===== src/rtl/z88_pkg.sv =====
// Shared types and widths for the Z88 SRAM arbiter: arbiter state encoding
// and the physical RAM address/data widths.
package z88_pkg;

    localparam int RAM_AW = 19;
    localparam int RAM_DW = 8;

    typedef enum logic [1:0] {
        IDLE    = 2'd0,
        CPU_ACC = 2'd1,
        LCD_ACC = 2'd2,
        RECOVER = 2'd3
    } arb_state_e;

endpackage


===== src/rtl/z88_sram_seq.sv =====
// Single-access SRAM strobe sequencer: latches one request on start_i and
// drives registered CE/OE/WE strobes for ACC_CYCLES cycles.
module z88_sram_seq
    import z88_pkg::*;
#(
    parameter int ACC_CYCLES = 2
) (
    input  logic              clk,
    input  logic              rst_n,
    input  logic              start_i,
    input  logic              we_i,
    input  logic [RAM_AW-1:0] addr_i,
    input  logic [RAM_DW-1:0] wdata_i,
    output logic              done_o,
    output logic              rd_done_o,
    output logic [RAM_DW-1:0] rdata_o,
    output logic [RAM_AW-1:0] ram_a_o,
    output logic [RAM_DW-1:0] ram_do_o,
    input  logic [RAM_DW-1:0] ram_di_i,
    output logic              ram_ce_n_o,
    output logic              ram_oe_n_o,
    output logic              ram_we_n_o
);

    localparam logic [3:0] LAST_CYC = 4'(ACC_CYCLES - 1);

    logic              active_q, active_d;
    logic [3:0]        cnt_q, cnt_d;
    logic              we_q, we_d;
    logic [RAM_AW-1:0] addr_q, addr_d;
    logic [RAM_DW-1:0] data_q, data_d;
    logic              ce_n_q, ce_n_d;
    logic              oe_n_q, oe_n_d;
    logic              we_n_q, we_n_d;
    logic              last_cyc;

    assign last_cyc = active_q && (cnt_q == LAST_CYC);

    always_comb begin
        active_d = active_q;
        cnt_d    = cnt_q;
        we_d     = we_q;
        addr_d   = addr_q;
        data_d   = data_q;
        if (start_i) begin
            active_d = 1'b1;
            cnt_d    = 4'd0;
            we_d     = we_i;
            addr_d   = addr_i;
            data_d   = wdata_i;
        end else if (last_cyc) begin
            active_d = 1'b0;
            cnt_d    = 4'd0;
        end else if (active_q) begin
            cnt_d = cnt_q + 4'd1;
        end
        // Strobes come straight from flops so the SRAM never sees a glitch;
        // the first write cycle is address setup with WE still high.
        ce_n_d = ~active_d;
        oe_n_d = ~(active_d & ~we_d);
        we_n_d = ~(active_d & we_d & (cnt_d != 4'd0));
    end

    always_ff @(posedge clk or negedge rst_n) begin
        if (!rst_n) begin
            active_q <= 1'b0;
            cnt_q    <= 4'd0;
            we_q     <= 1'b0;
            addr_q   <= '0;
            data_q   <= '0;
            ce_n_q   <= 1'b1;
            oe_n_q   <= 1'b1;
            we_n_q   <= 1'b1;
        end else begin
            active_q <= active_d;
            cnt_q    <= cnt_d;
            we_q     <= we_d;
            addr_q   <= addr_d;
            data_q   <= data_d;
            ce_n_q   <= ce_n_d;
            oe_n_q   <= oe_n_d;
            we_n_q   <= we_n_d;
        end
    end

    assign done_o     = last_cyc;
    assign rd_done_o  = last_cyc & ~we_q;
    assign rdata_o    = ram_di_i;
    assign ram_a_o    = addr_q;
    assign ram_do_o   = data_q;
    assign ram_ce_n_o = ce_n_q;
    assign ram_oe_n_o = oe_n_q;
    assign ram_we_n_o = we_n_q;

endmodule


===== src/rtl/z88_mem_arbiter.sv =====
// Arbitrates the 512 KB SRAM between the Z80 CPU and the LCD fetch DMA.
// Define MEMARB_FAIRNESS_EN to bound CPU bursts while the LCD is pending.
module z88_mem_arbiter
    import z88_pkg::*;
#(
    parameter int ACC_CYCLES    = 2,
    parameter int MAX_CPU_BURST = 4
) (
    input  logic              clk,
    input  logic              reset_n,
    input  logic              cpu_req,
    input  logic              cpu_we,
    input  logic [RAM_AW-1:0] cpu_a,
    input  logic [RAM_DW-1:0] cpu_do,
    output logic [RAM_DW-1:0] cpu_di,
    output logic              cpu_ack,
    output logic              cpu_wait_n,
    input  logic              lcd_req,
    input  logic [RAM_AW-1:0] lcd_a,
    output logic [RAM_DW-1:0] lcd_di,
    output logic              lcd_ack,
    output logic [RAM_AW-1:0] ram_a,
    output logic [RAM_DW-1:0] ram_do,
    input  logic [RAM_DW-1:0] ram_di,
    output logic              ram_ce_n,
    output logic              ram_oe_n,
    output logic              ram_we_n
);

    arb_state_e        state_q, state_d;
    logic [RAM_DW-1:0] cpu_di_q, cpu_di_d;
    logic [RAM_DW-1:0] lcd_di_q, lcd_di_d;
    logic              cpu_ack_q, cpu_ack_d;
    logic              lcd_ack_q, lcd_ack_d;

    logic              in_idle;
    logic              force_lcd;
    logic              grant_cpu;
    logic              grant_lcd;
    logic              seq_start;
    logic              seq_we;
    logic [RAM_AW-1:0] seq_addr;
    logic [RAM_DW-1:0] seq_wdata;
    logic              seq_done;
    logic              seq_rd_done;
    logic [RAM_DW-1:0] seq_rdata;

    assign in_idle   = (state_q == IDLE);
    assign grant_cpu = in_idle & cpu_req & ~force_lcd;
    assign grant_lcd = in_idle & lcd_req & ~grant_cpu;

    assign seq_start = grant_cpu | grant_lcd;
    assign seq_we    = grant_cpu & cpu_we;
    assign seq_addr  = grant_cpu ? cpu_a : lcd_a;
    assign seq_wdata = grant_cpu ? cpu_do : '0;

`ifdef MEMARB_FAIRNESS_EN
    logic [7:0] burst_q, burst_d;

    // Counts CPU grants taken while the LCD was waiting; at the limit the
    // LCD is granted ahead of a pending CPU request.
    assign force_lcd = lcd_req && (burst_q == 8'(MAX_CPU_BURST));

    always_comb begin
        burst_d = burst_q;
        if (grant_cpu) begin
            burst_d = lcd_req ? burst_q + 8'd1 : 8'd0;
        end else if (grant_lcd) begin
            burst_d = 8'd0;
        end
    end

    always_ff @(posedge clk or negedge reset_n) begin
        if (!reset_n) begin
            burst_q <= 8'd0;
        end else begin
            burst_q <= burst_d;
        end
    end
`else
    logic unused_max_burst;

    assign unused_max_burst = ^8'(MAX_CPU_BURST);
    assign force_lcd        = 1'b0;
`endif

    always_comb begin
        state_d   = state_q;
        cpu_ack_d = 1'b0;
        lcd_ack_d = 1'b0;
        cpu_di_d  = cpu_di_q;
        lcd_di_d  = lcd_di_q;
        case (state_q)
            IDLE: begin
                if (grant_cpu) begin
                    state_d = CPU_ACC;
                end else if (grant_lcd) begin
                    state_d = LCD_ACC;
                end
            end
            CPU_ACC: begin
                if (seq_done) begin
                    state_d   = RECOVER;
                    cpu_ack_d = 1'b1;
                    if (seq_rd_done) begin
                        cpu_di_d = seq_rdata;
                    end
                end
            end
            LCD_ACC: begin
                if (seq_done) begin
                    state_d   = RECOVER;
                    lcd_ack_d = 1'b1;
                    lcd_di_d  = seq_rdata;
                end
            end
            RECOVER: begin
                state_d = IDLE;
            end
            default: begin
                state_d = IDLE;
            end
        endcase
    end

    always_ff @(posedge clk or negedge reset_n) begin
        if (!reset_n) begin
            state_q   <= IDLE;
            cpu_di_q  <= '0;
            lcd_di_q  <= '0;
            cpu_ack_q <= 1'b0;
            lcd_ack_q <= 1'b0;
        end else begin
            state_q   <= state_d;
            cpu_di_q  <= cpu_di_d;
            lcd_di_q  <= lcd_di_d;
            cpu_ack_q <= cpu_ack_d;
            lcd_ack_q <= lcd_ack_d;
        end
    end

    z88_sram_seq #(
        .ACC_CYCLES (ACC_CYCLES)
    ) u_seq (
        .clk        (clk),
        .rst_n      (reset_n),
        .start_i    (seq_start),
        .we_i       (seq_we),
        .addr_i     (seq_addr),
        .wdata_i    (seq_wdata),
        .done_o     (seq_done),
        .rd_done_o  (seq_rd_done),
        .rdata_o    (seq_rdata),
        .ram_a_o    (ram_a),
        .ram_do_o   (ram_do),
        .ram_di_i   (ram_di),
        .ram_ce_n_o (ram_ce_n),
        .ram_oe_n_o (ram_oe_n),
        .ram_we_n_o (ram_we_n)
    );

    assign cpu_di     = cpu_di_q;
    assign lcd_di     = lcd_di_q;
    assign cpu_ack    = cpu_ack_q;
    assign lcd_ack    = lcd_ack_q;
    // The CPU stalls from request until its ack cycle.
    assign cpu_wait_n = ~(cpu_req & ~cpu_ack_q);

endmodule


===== config.mk =====
export PLATFORM = ihp-sg13g2
export DESIGN_NAME = z88_mem_arbiter
export DESIGN_NICKNAME = d
export VERILOG_FILES = /design/src/rtl/z88_pkg.sv /design/src/rtl/z88_sram_seq.sv /design/src/rtl/z88_mem_arbiter.sv
export SDC_FILE = /design/constraint.sdc
export NUM_CORES = 1
export LEC_CHECK = 0
export ABC_AREA = 1
export BUFFER_PORTS_ARGS = -buffer_cell sg13g2_buf_4
export CORE_MARGIN = 20
export CORE_UTILIZATION = 44
export DETAILED_ROUTE_END_ITERATION = 12
export GPL_ROUTABILITY_DRIVEN = 0
export PLACE_DENSITY = 0.88
export SYNTH_ARGS = -nofsm -noshare
export SYNTH_HDL_FRONTEND = slang
export SYNTH_SLANG_ARGS = --single-unit

===== constraint.sdc =====
create_clock -name clk -period 1 [get_ports clk]
set_input_delay 0.1 -clock clk [delete_from_list [all_inputs] [get_ports clk]]
set_output_delay 0.1 -clock clk [all_outputs]
set_load 0.005 [all_outputs]

==> flow_metrics.tcl, run 1 <==
set metrics [dict create \
    status "completed" \
    boundaryPins 108 \
    cp-end-kind "flip-flop" \
    wl_mm 10.6 \
    required_ns 1.11 \
    crit_fanout 6 \
    viasPerCell 5.44 \
    cellPowerDensity_mw_per_mm2 1310 \
    cts.path.max_buffers 2 \
    rows 25 \
    period_share_pct 94.4 \
    gr-total-overflow 0 \
    slew_headroom_pct 90.5 \
    place_inst 397 \
    core_mm2 0.00943 \
    power_leakage_nw 247 \
    antenna_cells 0 \
    wl_per_cell_um 25.9 \
    stdcell_count 410 \
    maxCapViolCount 0 \
    pwr-share-clk_pct 9.2 \
    wl_metal2_mm 5.87 \
    wl_metal3_mm 4.45 \
    synth.avg_cell_area_um2 16.7 \
    syn_inst 265 \
    drive_above_1_share_pct 36.1 \
    syn_nets 324 \
    grt_pass1_vias 2284 \
    path_clk_slew_ns 0.05 \
    num_vias 2232 \
    hpwlAfterDp_mm 8.95 \
    comb_power_share_pct 34.0 \
    setup_slack_ns 0.0564 \
    max-vdd-ir-drop_uv 9680 \
    h-tree-depth 3 \
    ys_ff_latch 56 \
    ant_nets 0 \
    clock.fmax_mhz 1060 \
    swShare_pct 24.9 \
    synth_area_mm2 0.00443 \
    rrSetupSlack_ns 0.06 \
    tightest_slew_ns 0.239 \
    layout.nets 471 \
    p_total_mw 8.36 \
    syn2layout_area_growth_pct 43.9 \
    pre_cts_ws_ns -0.0355 \
    final-seq-area_mm2 0.00275 \
    die-width_um 140 \
    antenna_found_initial 0 \
    taps 0 \
    whs_ns 0.0329 \
    min_path_type "input port to flip-flop" \
    finalMaxSlewViolations 0 \
    drv_fanout 0 \
    drt-initial-drc-count 97 \
    wl_metal4_um 316 \
    drt_first_pass_iters 4 \
    setup_viol 0 \
    yosysSeqAreaShare_pct 61.9 \
    skew_ns 0.00411 \
    drc_errors 0 \
    internal_power_mw 6.28 \
    cp_data_arrival_time_ns 1.06 \
    cts_num_sinks 56 \
    rsz0062_at_grt "true" \
    die-area_mm2 0.0197 \
    period_minus_slack_ns 0.944 \
    start_util_pct 47.0 \
    clock_latency_ns 0.24 \
    grt_pass1_wl_mm 15.9 \
    io_buffers 107 \
    path_class "flip-flop to flip-flop" \
    multi_input_area_mm2 0.00138 \
    die_h_um 140 \
    root_buffer "buf_4" \
    track_usage_pct 7.49 \
    power.share.sequential_pct 56.9 \
    cts_buffers 9 \
    fillers 439 \
    start_kind "flip-flop" \
    cts_tree "done" \
    hold_viol 0 \
    yosys_warnings 1 \
    synth_cell_types 19 \
    p_sw_mw 2.08 \
    grt_start_max_net_pins 9 \
]
==> critical path: stages (launching register included) <==
cell	delay (ns)
dfrbpq_2	0.20
nor2_2	0.05
o21ai_1	0.06
buf_2	0.12
buf_4	0.11
nand3_1	0.11
nand2_1	0.07
nor2_2	0.04
nor2b_1	0.05
==> cells by family (layout without fill, tap and decap cells) <==
kind of cell           after synthesis  in the layout  share of synthesized area [%]
AND/OR/NAND/NOR                     94             94                           16.4
XOR/XNOR                             1              1                          0.328
flip-flops                          56             56                           61.9
buffers and inverters               46            191                           7.37
AO/OA/AOI/OAI                       68             68                           14.0
==> cells in the mapped netlist, drive strengths merged <==
cell type / n / area, um2
a21oi: 9 / 81.6
nand3b: 1 / 12.7
dfrbpq: 56 / 2740
o21ai: 57 / 517
nand3: 5 / 45.4
buf: 11 / 134
nand2: 43 / 316
nand2b: 3 / 32.7
xnor2: 1 / 14.5
nor2: 38 / 276
inv: 35 / 192
a22oi: 2 / 21.7
nor2b: 4 / 43.5
==> what timing repair did <==
| item | CTS | global route |
|---|---|---|
| setup buffers | 0 | 4 |
| endpoints found under the setup margin | 19 | 41 |
| cloned | 0 | 0 |
| pin swaps | 1 | 4 |
| resized for setup | 5 | 17 |
| hold buffers | 0 | 0 |
==> metrics by stage <==
step | utilization [%] | setup TNS (ns) | cell area (um2)
after global routing | 67.6 | -0.0332 | 6380
after global placement | 65.2 | 0 | 6150
after detailed placement | 65.2 | -0.0966 | 6150
final | 67.6 | 0 | 6380
after CTS | 66.7 | 0 | 6290
after floorplan | - | 0 | 4430
==> routing by layer <==
metal	vias up	global-route usage [%]	share of wire, %
Metal5	-	0	0
Metal4	0	0.143	3.0
Metal3	42	11.1	42
Metal2	1005	19.9	55
Metal1	1185	-	-
==> flip-flops by register name, indices dropped and copies added (netlist names) <==
| signal | flops |
|---|---|
| u_seq.we_q | 1 |
| u_seq.ram_oe_n_o | 1 |
| u_seq.ram_a_o | 19 |
| state_q | 2 |
| cpu_di | 8 |
| lcd_ack | 1 |
| u_seq.ram_do_o | 8 |
| cpu_ack | 1 |
| lcd_di | 8 |
| u_seq.cnt_q | 4 |
| u_seq.ram_ce_n_o | 1 |
| u_seq.active_q | 1 |
| u_seq.ram_we_n_o | 1 |
==> cell type report <==
cell class	count	area share, %
Clock buffer	9	2.05
Sequential cell	56	43.1
Multi-Input combinational cell	163	21.6
Timing Repair Buffer	147	30.2
Inverter	35	3.07
==> placed cells by master, fill, tap and decap left out, drive strengths merged <==
cell type  count
dfrbpq        56
nand3          5
nand2b         3
nand2         43
a21oi          9
buf          156
inv           35
xnor2          1
nor2          38
a22oi          2
nand3b         1
o21ai         57
nor2b          4
==> power by group through the flow <==
stage	combinational [mW]	sequential, mW	clock (mW)
after CTS	2.77	4.75	0.793
final	2.84	4.76	0.766
after floorplan	1.15	4.69	0
after global routing	3.15	4.81	0.851
after detailed placement	2.73	4.78	0
after global placement	2.63	4.75	0
==> path summary, 6_finish.rpt <==
kind | startpoint | to | cells past startpoint
max reg2reg | state_q[0]$_DFFE_PN0P_ | u_seq.ram_we_n_o$_DFF_PN1_ | 8
min reg2reg | u_seq.ram_a_o[8]$_DFFE_PN0P_ | u_seq.ram_a_o[8]$_DFFE_PN0P_ | 2
max | state_q[0]$_DFFE_PN0P_ | u_seq.ram_we_n_o$_DFF_PN1_ | 8
min in group asynchronous | reset_n | cpu_di[6]$_DFFE_PN0P_ | 2
min | cpu_do[1] | u_seq.ram_do_o[1]$_DFFE_PN0P_ | 3
max in group asynchronous | reset_n | u_seq.ram_we_n_o$_DFF_PN1_ | 2
Power figures use the tool's default switching activity.
==> run 2, diff against run 1 <==
--- a/config.mk
+++ b/config.mk
@@ -12,6 +12,7 @@
 export DETAILED_ROUTE_END_ITERATION = 12
 export GPL_ROUTABILITY_DRIVEN = 0
 export PLACE_DENSITY = 0.88
+export RECOVER_POWER = 50
 export SYNTH_ARGS = -nofsm -noshare
 export SYNTH_HDL_FRONTEND = slang
 export SYNTH_SLANG_ARGS = --single-unit
==> run 2 against run 1 <==
Sequential power about the same. Worst hold slack about the same. Critical path depth unchanged. Cell count unchanged. Fmax down 0.26%. Die area unchanged. Design area down 0.20%. Combinational power down 2%.
==> flow_metrics.tcl, run 2 (synthesis gave the netlist of run 1 again) <==
set metrics [dict create \
    maxCapViolCount 0 \
    min_path_type "input port to flip-flop" \
    die-width_um 140 \
    required_ns 1.12 \
    fin_setup_tns_ns 0 \
    rows 25 \
    wl_per_cell_um 26.0 \
    grt_pass1_vias 2284 \
    largest_reg_flops 19 \
    gr-total-overflow 0 \
    max-vdd-ir-drop_uv 9660 \
    grt_start_max_net_pins 9 \
    period_minus_slack_ns 0.946 \
    grt_pass1_wl_mm 15.9 \
    h-tree-depth 3 \
    wl_mm 10.7 \
    die-area_mm2 0.0197 \
    whs_ns 0.0333 \
    cts_tree "done" \
    cp_data_arrival_time_ns 1.06 \
    viasPerCell 5.42 \
    start_util_pct 47.0 \
    path_clk_slew_ns 0.05 \
    rsz0062_at_grt "true" \
    track_usage_pct 7.49 \
    max_stage_delay_ns 0.20 \
    root_buffer "buf_4" \
    cts_buffers 9 \
    drt_first_pass_iters 4 \
    clock.fmax_mhz 1060 \
    syn2layout_area_growth_pct 43.7 \
    path_buf_inv 2 \
    num_vias 2221 \
    cp-end-kind "flip-flop" \
    drive_above_1_share_pct 30.7 \
    power_leakage_nw 244 \
    setup_viol 0 \
    die_h_um 140 \
    path_common_cell "nor2_2" \
    taps 0 \
    drv_fanout 0 \
    finalMaxSlewViolations 0 \
    status "completed" \
    start_kind "flip-flop" \
    skew_ns 0.00344 \
    path_class "flip-flop to flip-flop" \
    layout.nets 471 \
    drt-initial-drc-count 111 \
    clock_latency_ns 0.23 \
    worstPathCellList "nor2_2 > o21ai_1 > buf_2 > buf_4 > nand3_1 > nand2_1 > nor2_2 > nor2b_1" \
    hold_viol 0 \
    crit_slowest_cell "dfrbpq_2" \
    period_share_pct 94.6 \
    final_cell_mix "101 x buf_4, 57 x o21ai_1, 53 x dfrbpq_1, 41 x nand2_1, 36 x nor2_1" \
    cts.path.max_buffers 2 \
    cts_num_sinks 56 \
    drc_errors 0 \
    slew_headroom_pct 90.4 \
    boundaryPins 108 \
    final_common_cell "buf_4" \
    antenna_found_initial 0 \
    cpLargestDelayFamily "simple AND/OR/NAND/NOR gates" \
    tightest_slew_ns 0.242 \
    io_buffers 107 \
    cellPowerDensity_mw_per_mm2 1300 \
    stdcell_area_mm2 0.00636 \
    antenna_cells 0 \
    placed_cell_area_mm2 0.00615 \
    crit_fanout 6 \
    ant_nets 0 \
    hpwlAfterDp_mm 8.95 \
    core_mm2 0.00943 \
    ctsHoldBuffers 0 \
]
run 2: cell types whose count changed in the layout (fill, tap and decap cells not counted):
cell and change:
buf_2 -3, buf_1 +4, buf_4 -19, dlygate4sd2_1 +18
run 2: final timing paths:
| check | start | end | slack (ns) | cells past startpoint |
|---|---|---|---|---|
| max in group asynchronous | reset_n | u_seq.ram_a_o[6]$_DFFE_PN0P_ | 0.44 | 3 |
| min reg2reg | u_seq.ram_a_o[12]$_DFFE_PN0P_ | u_seq.ram_a_o[12]$_DFFE_PN0P_ | 0.29 | 2 |
| max reg2reg | state_q[0]$_DFFE_PN0P_ | u_seq.ram_we_n_o$_DFF_PN1_ | 0.05 | 8 |
| min | cpu_do[1] | u_seq.ram_do_o[1]$_DFFE_PN0P_ | 0.03 | 3 |
| max | state_q[0]$_DFFE_PN0P_ | u_seq.ram_we_n_o$_DFF_PN1_ | 0.05 | 8 |
| min in group asynchronous | reset_n | cpu_di[6]$_DFFE_PN0P_ | 0.31 | 2 |
run 2: repair_timing:
item,CTS,global route
setup endpoints to repair,19,41
gates resized for setup,5,17
pin swaps,1,4
endpoints found under the hold margin,0,0
setup buffers,0,4
run 2: power by group:
group          total, mW  internal [mW]  switching (mW)
combinational       2.79           1.51            1.28
clock              0.765          0.332           0.434
sequential          4.73           4.39           0.343
run 2: final cells by class:
type | count | area [um2]
fill | 443 | 3070
inverter | 35 | 196
multi-input combinational | 163 | 1380
clock buffer | 9 | 131
timing repair buffer | 147 | 1910
sequential | 56 | 2750
run 2: worst reg2reg max path: stages, from the launching register on:
cell	delay (ns)
dfrbpq_2	0.20
nor2_2	0.05
o21ai_1	0.06
buf_2	0.12
buf_4	0.11
nand3_1	0.11
nand2_1	0.07
nor2_2	0.04
nor2b_1	0.05
run 2: per-layer routing:
metal / global-route usage [%] / vias up / wire (um)
Metal5: 0 / - / 0
Metal4: 0.143 / 0 / 259
Metal3: 11.1 / 37 / 4470
Metal2: 19.9 / 1000 / 5950
Metal1: - / 1184 / -
run 2: metrics by stage:
step           std cells  setup WS (ns)  util [%]  power (mW)
2_1_floorplan        265         0.0236         -        5.85
3_3_place_gp         397         0.0406      65.2        7.38
5_1_grt              410        -0.0237      67.5        8.74
6_report             410         0.0539      67.5        8.28
4_1_cts              406        0.00170      66.7        8.30
3_5_place_dp         397        -0.0355      65.2        7.51
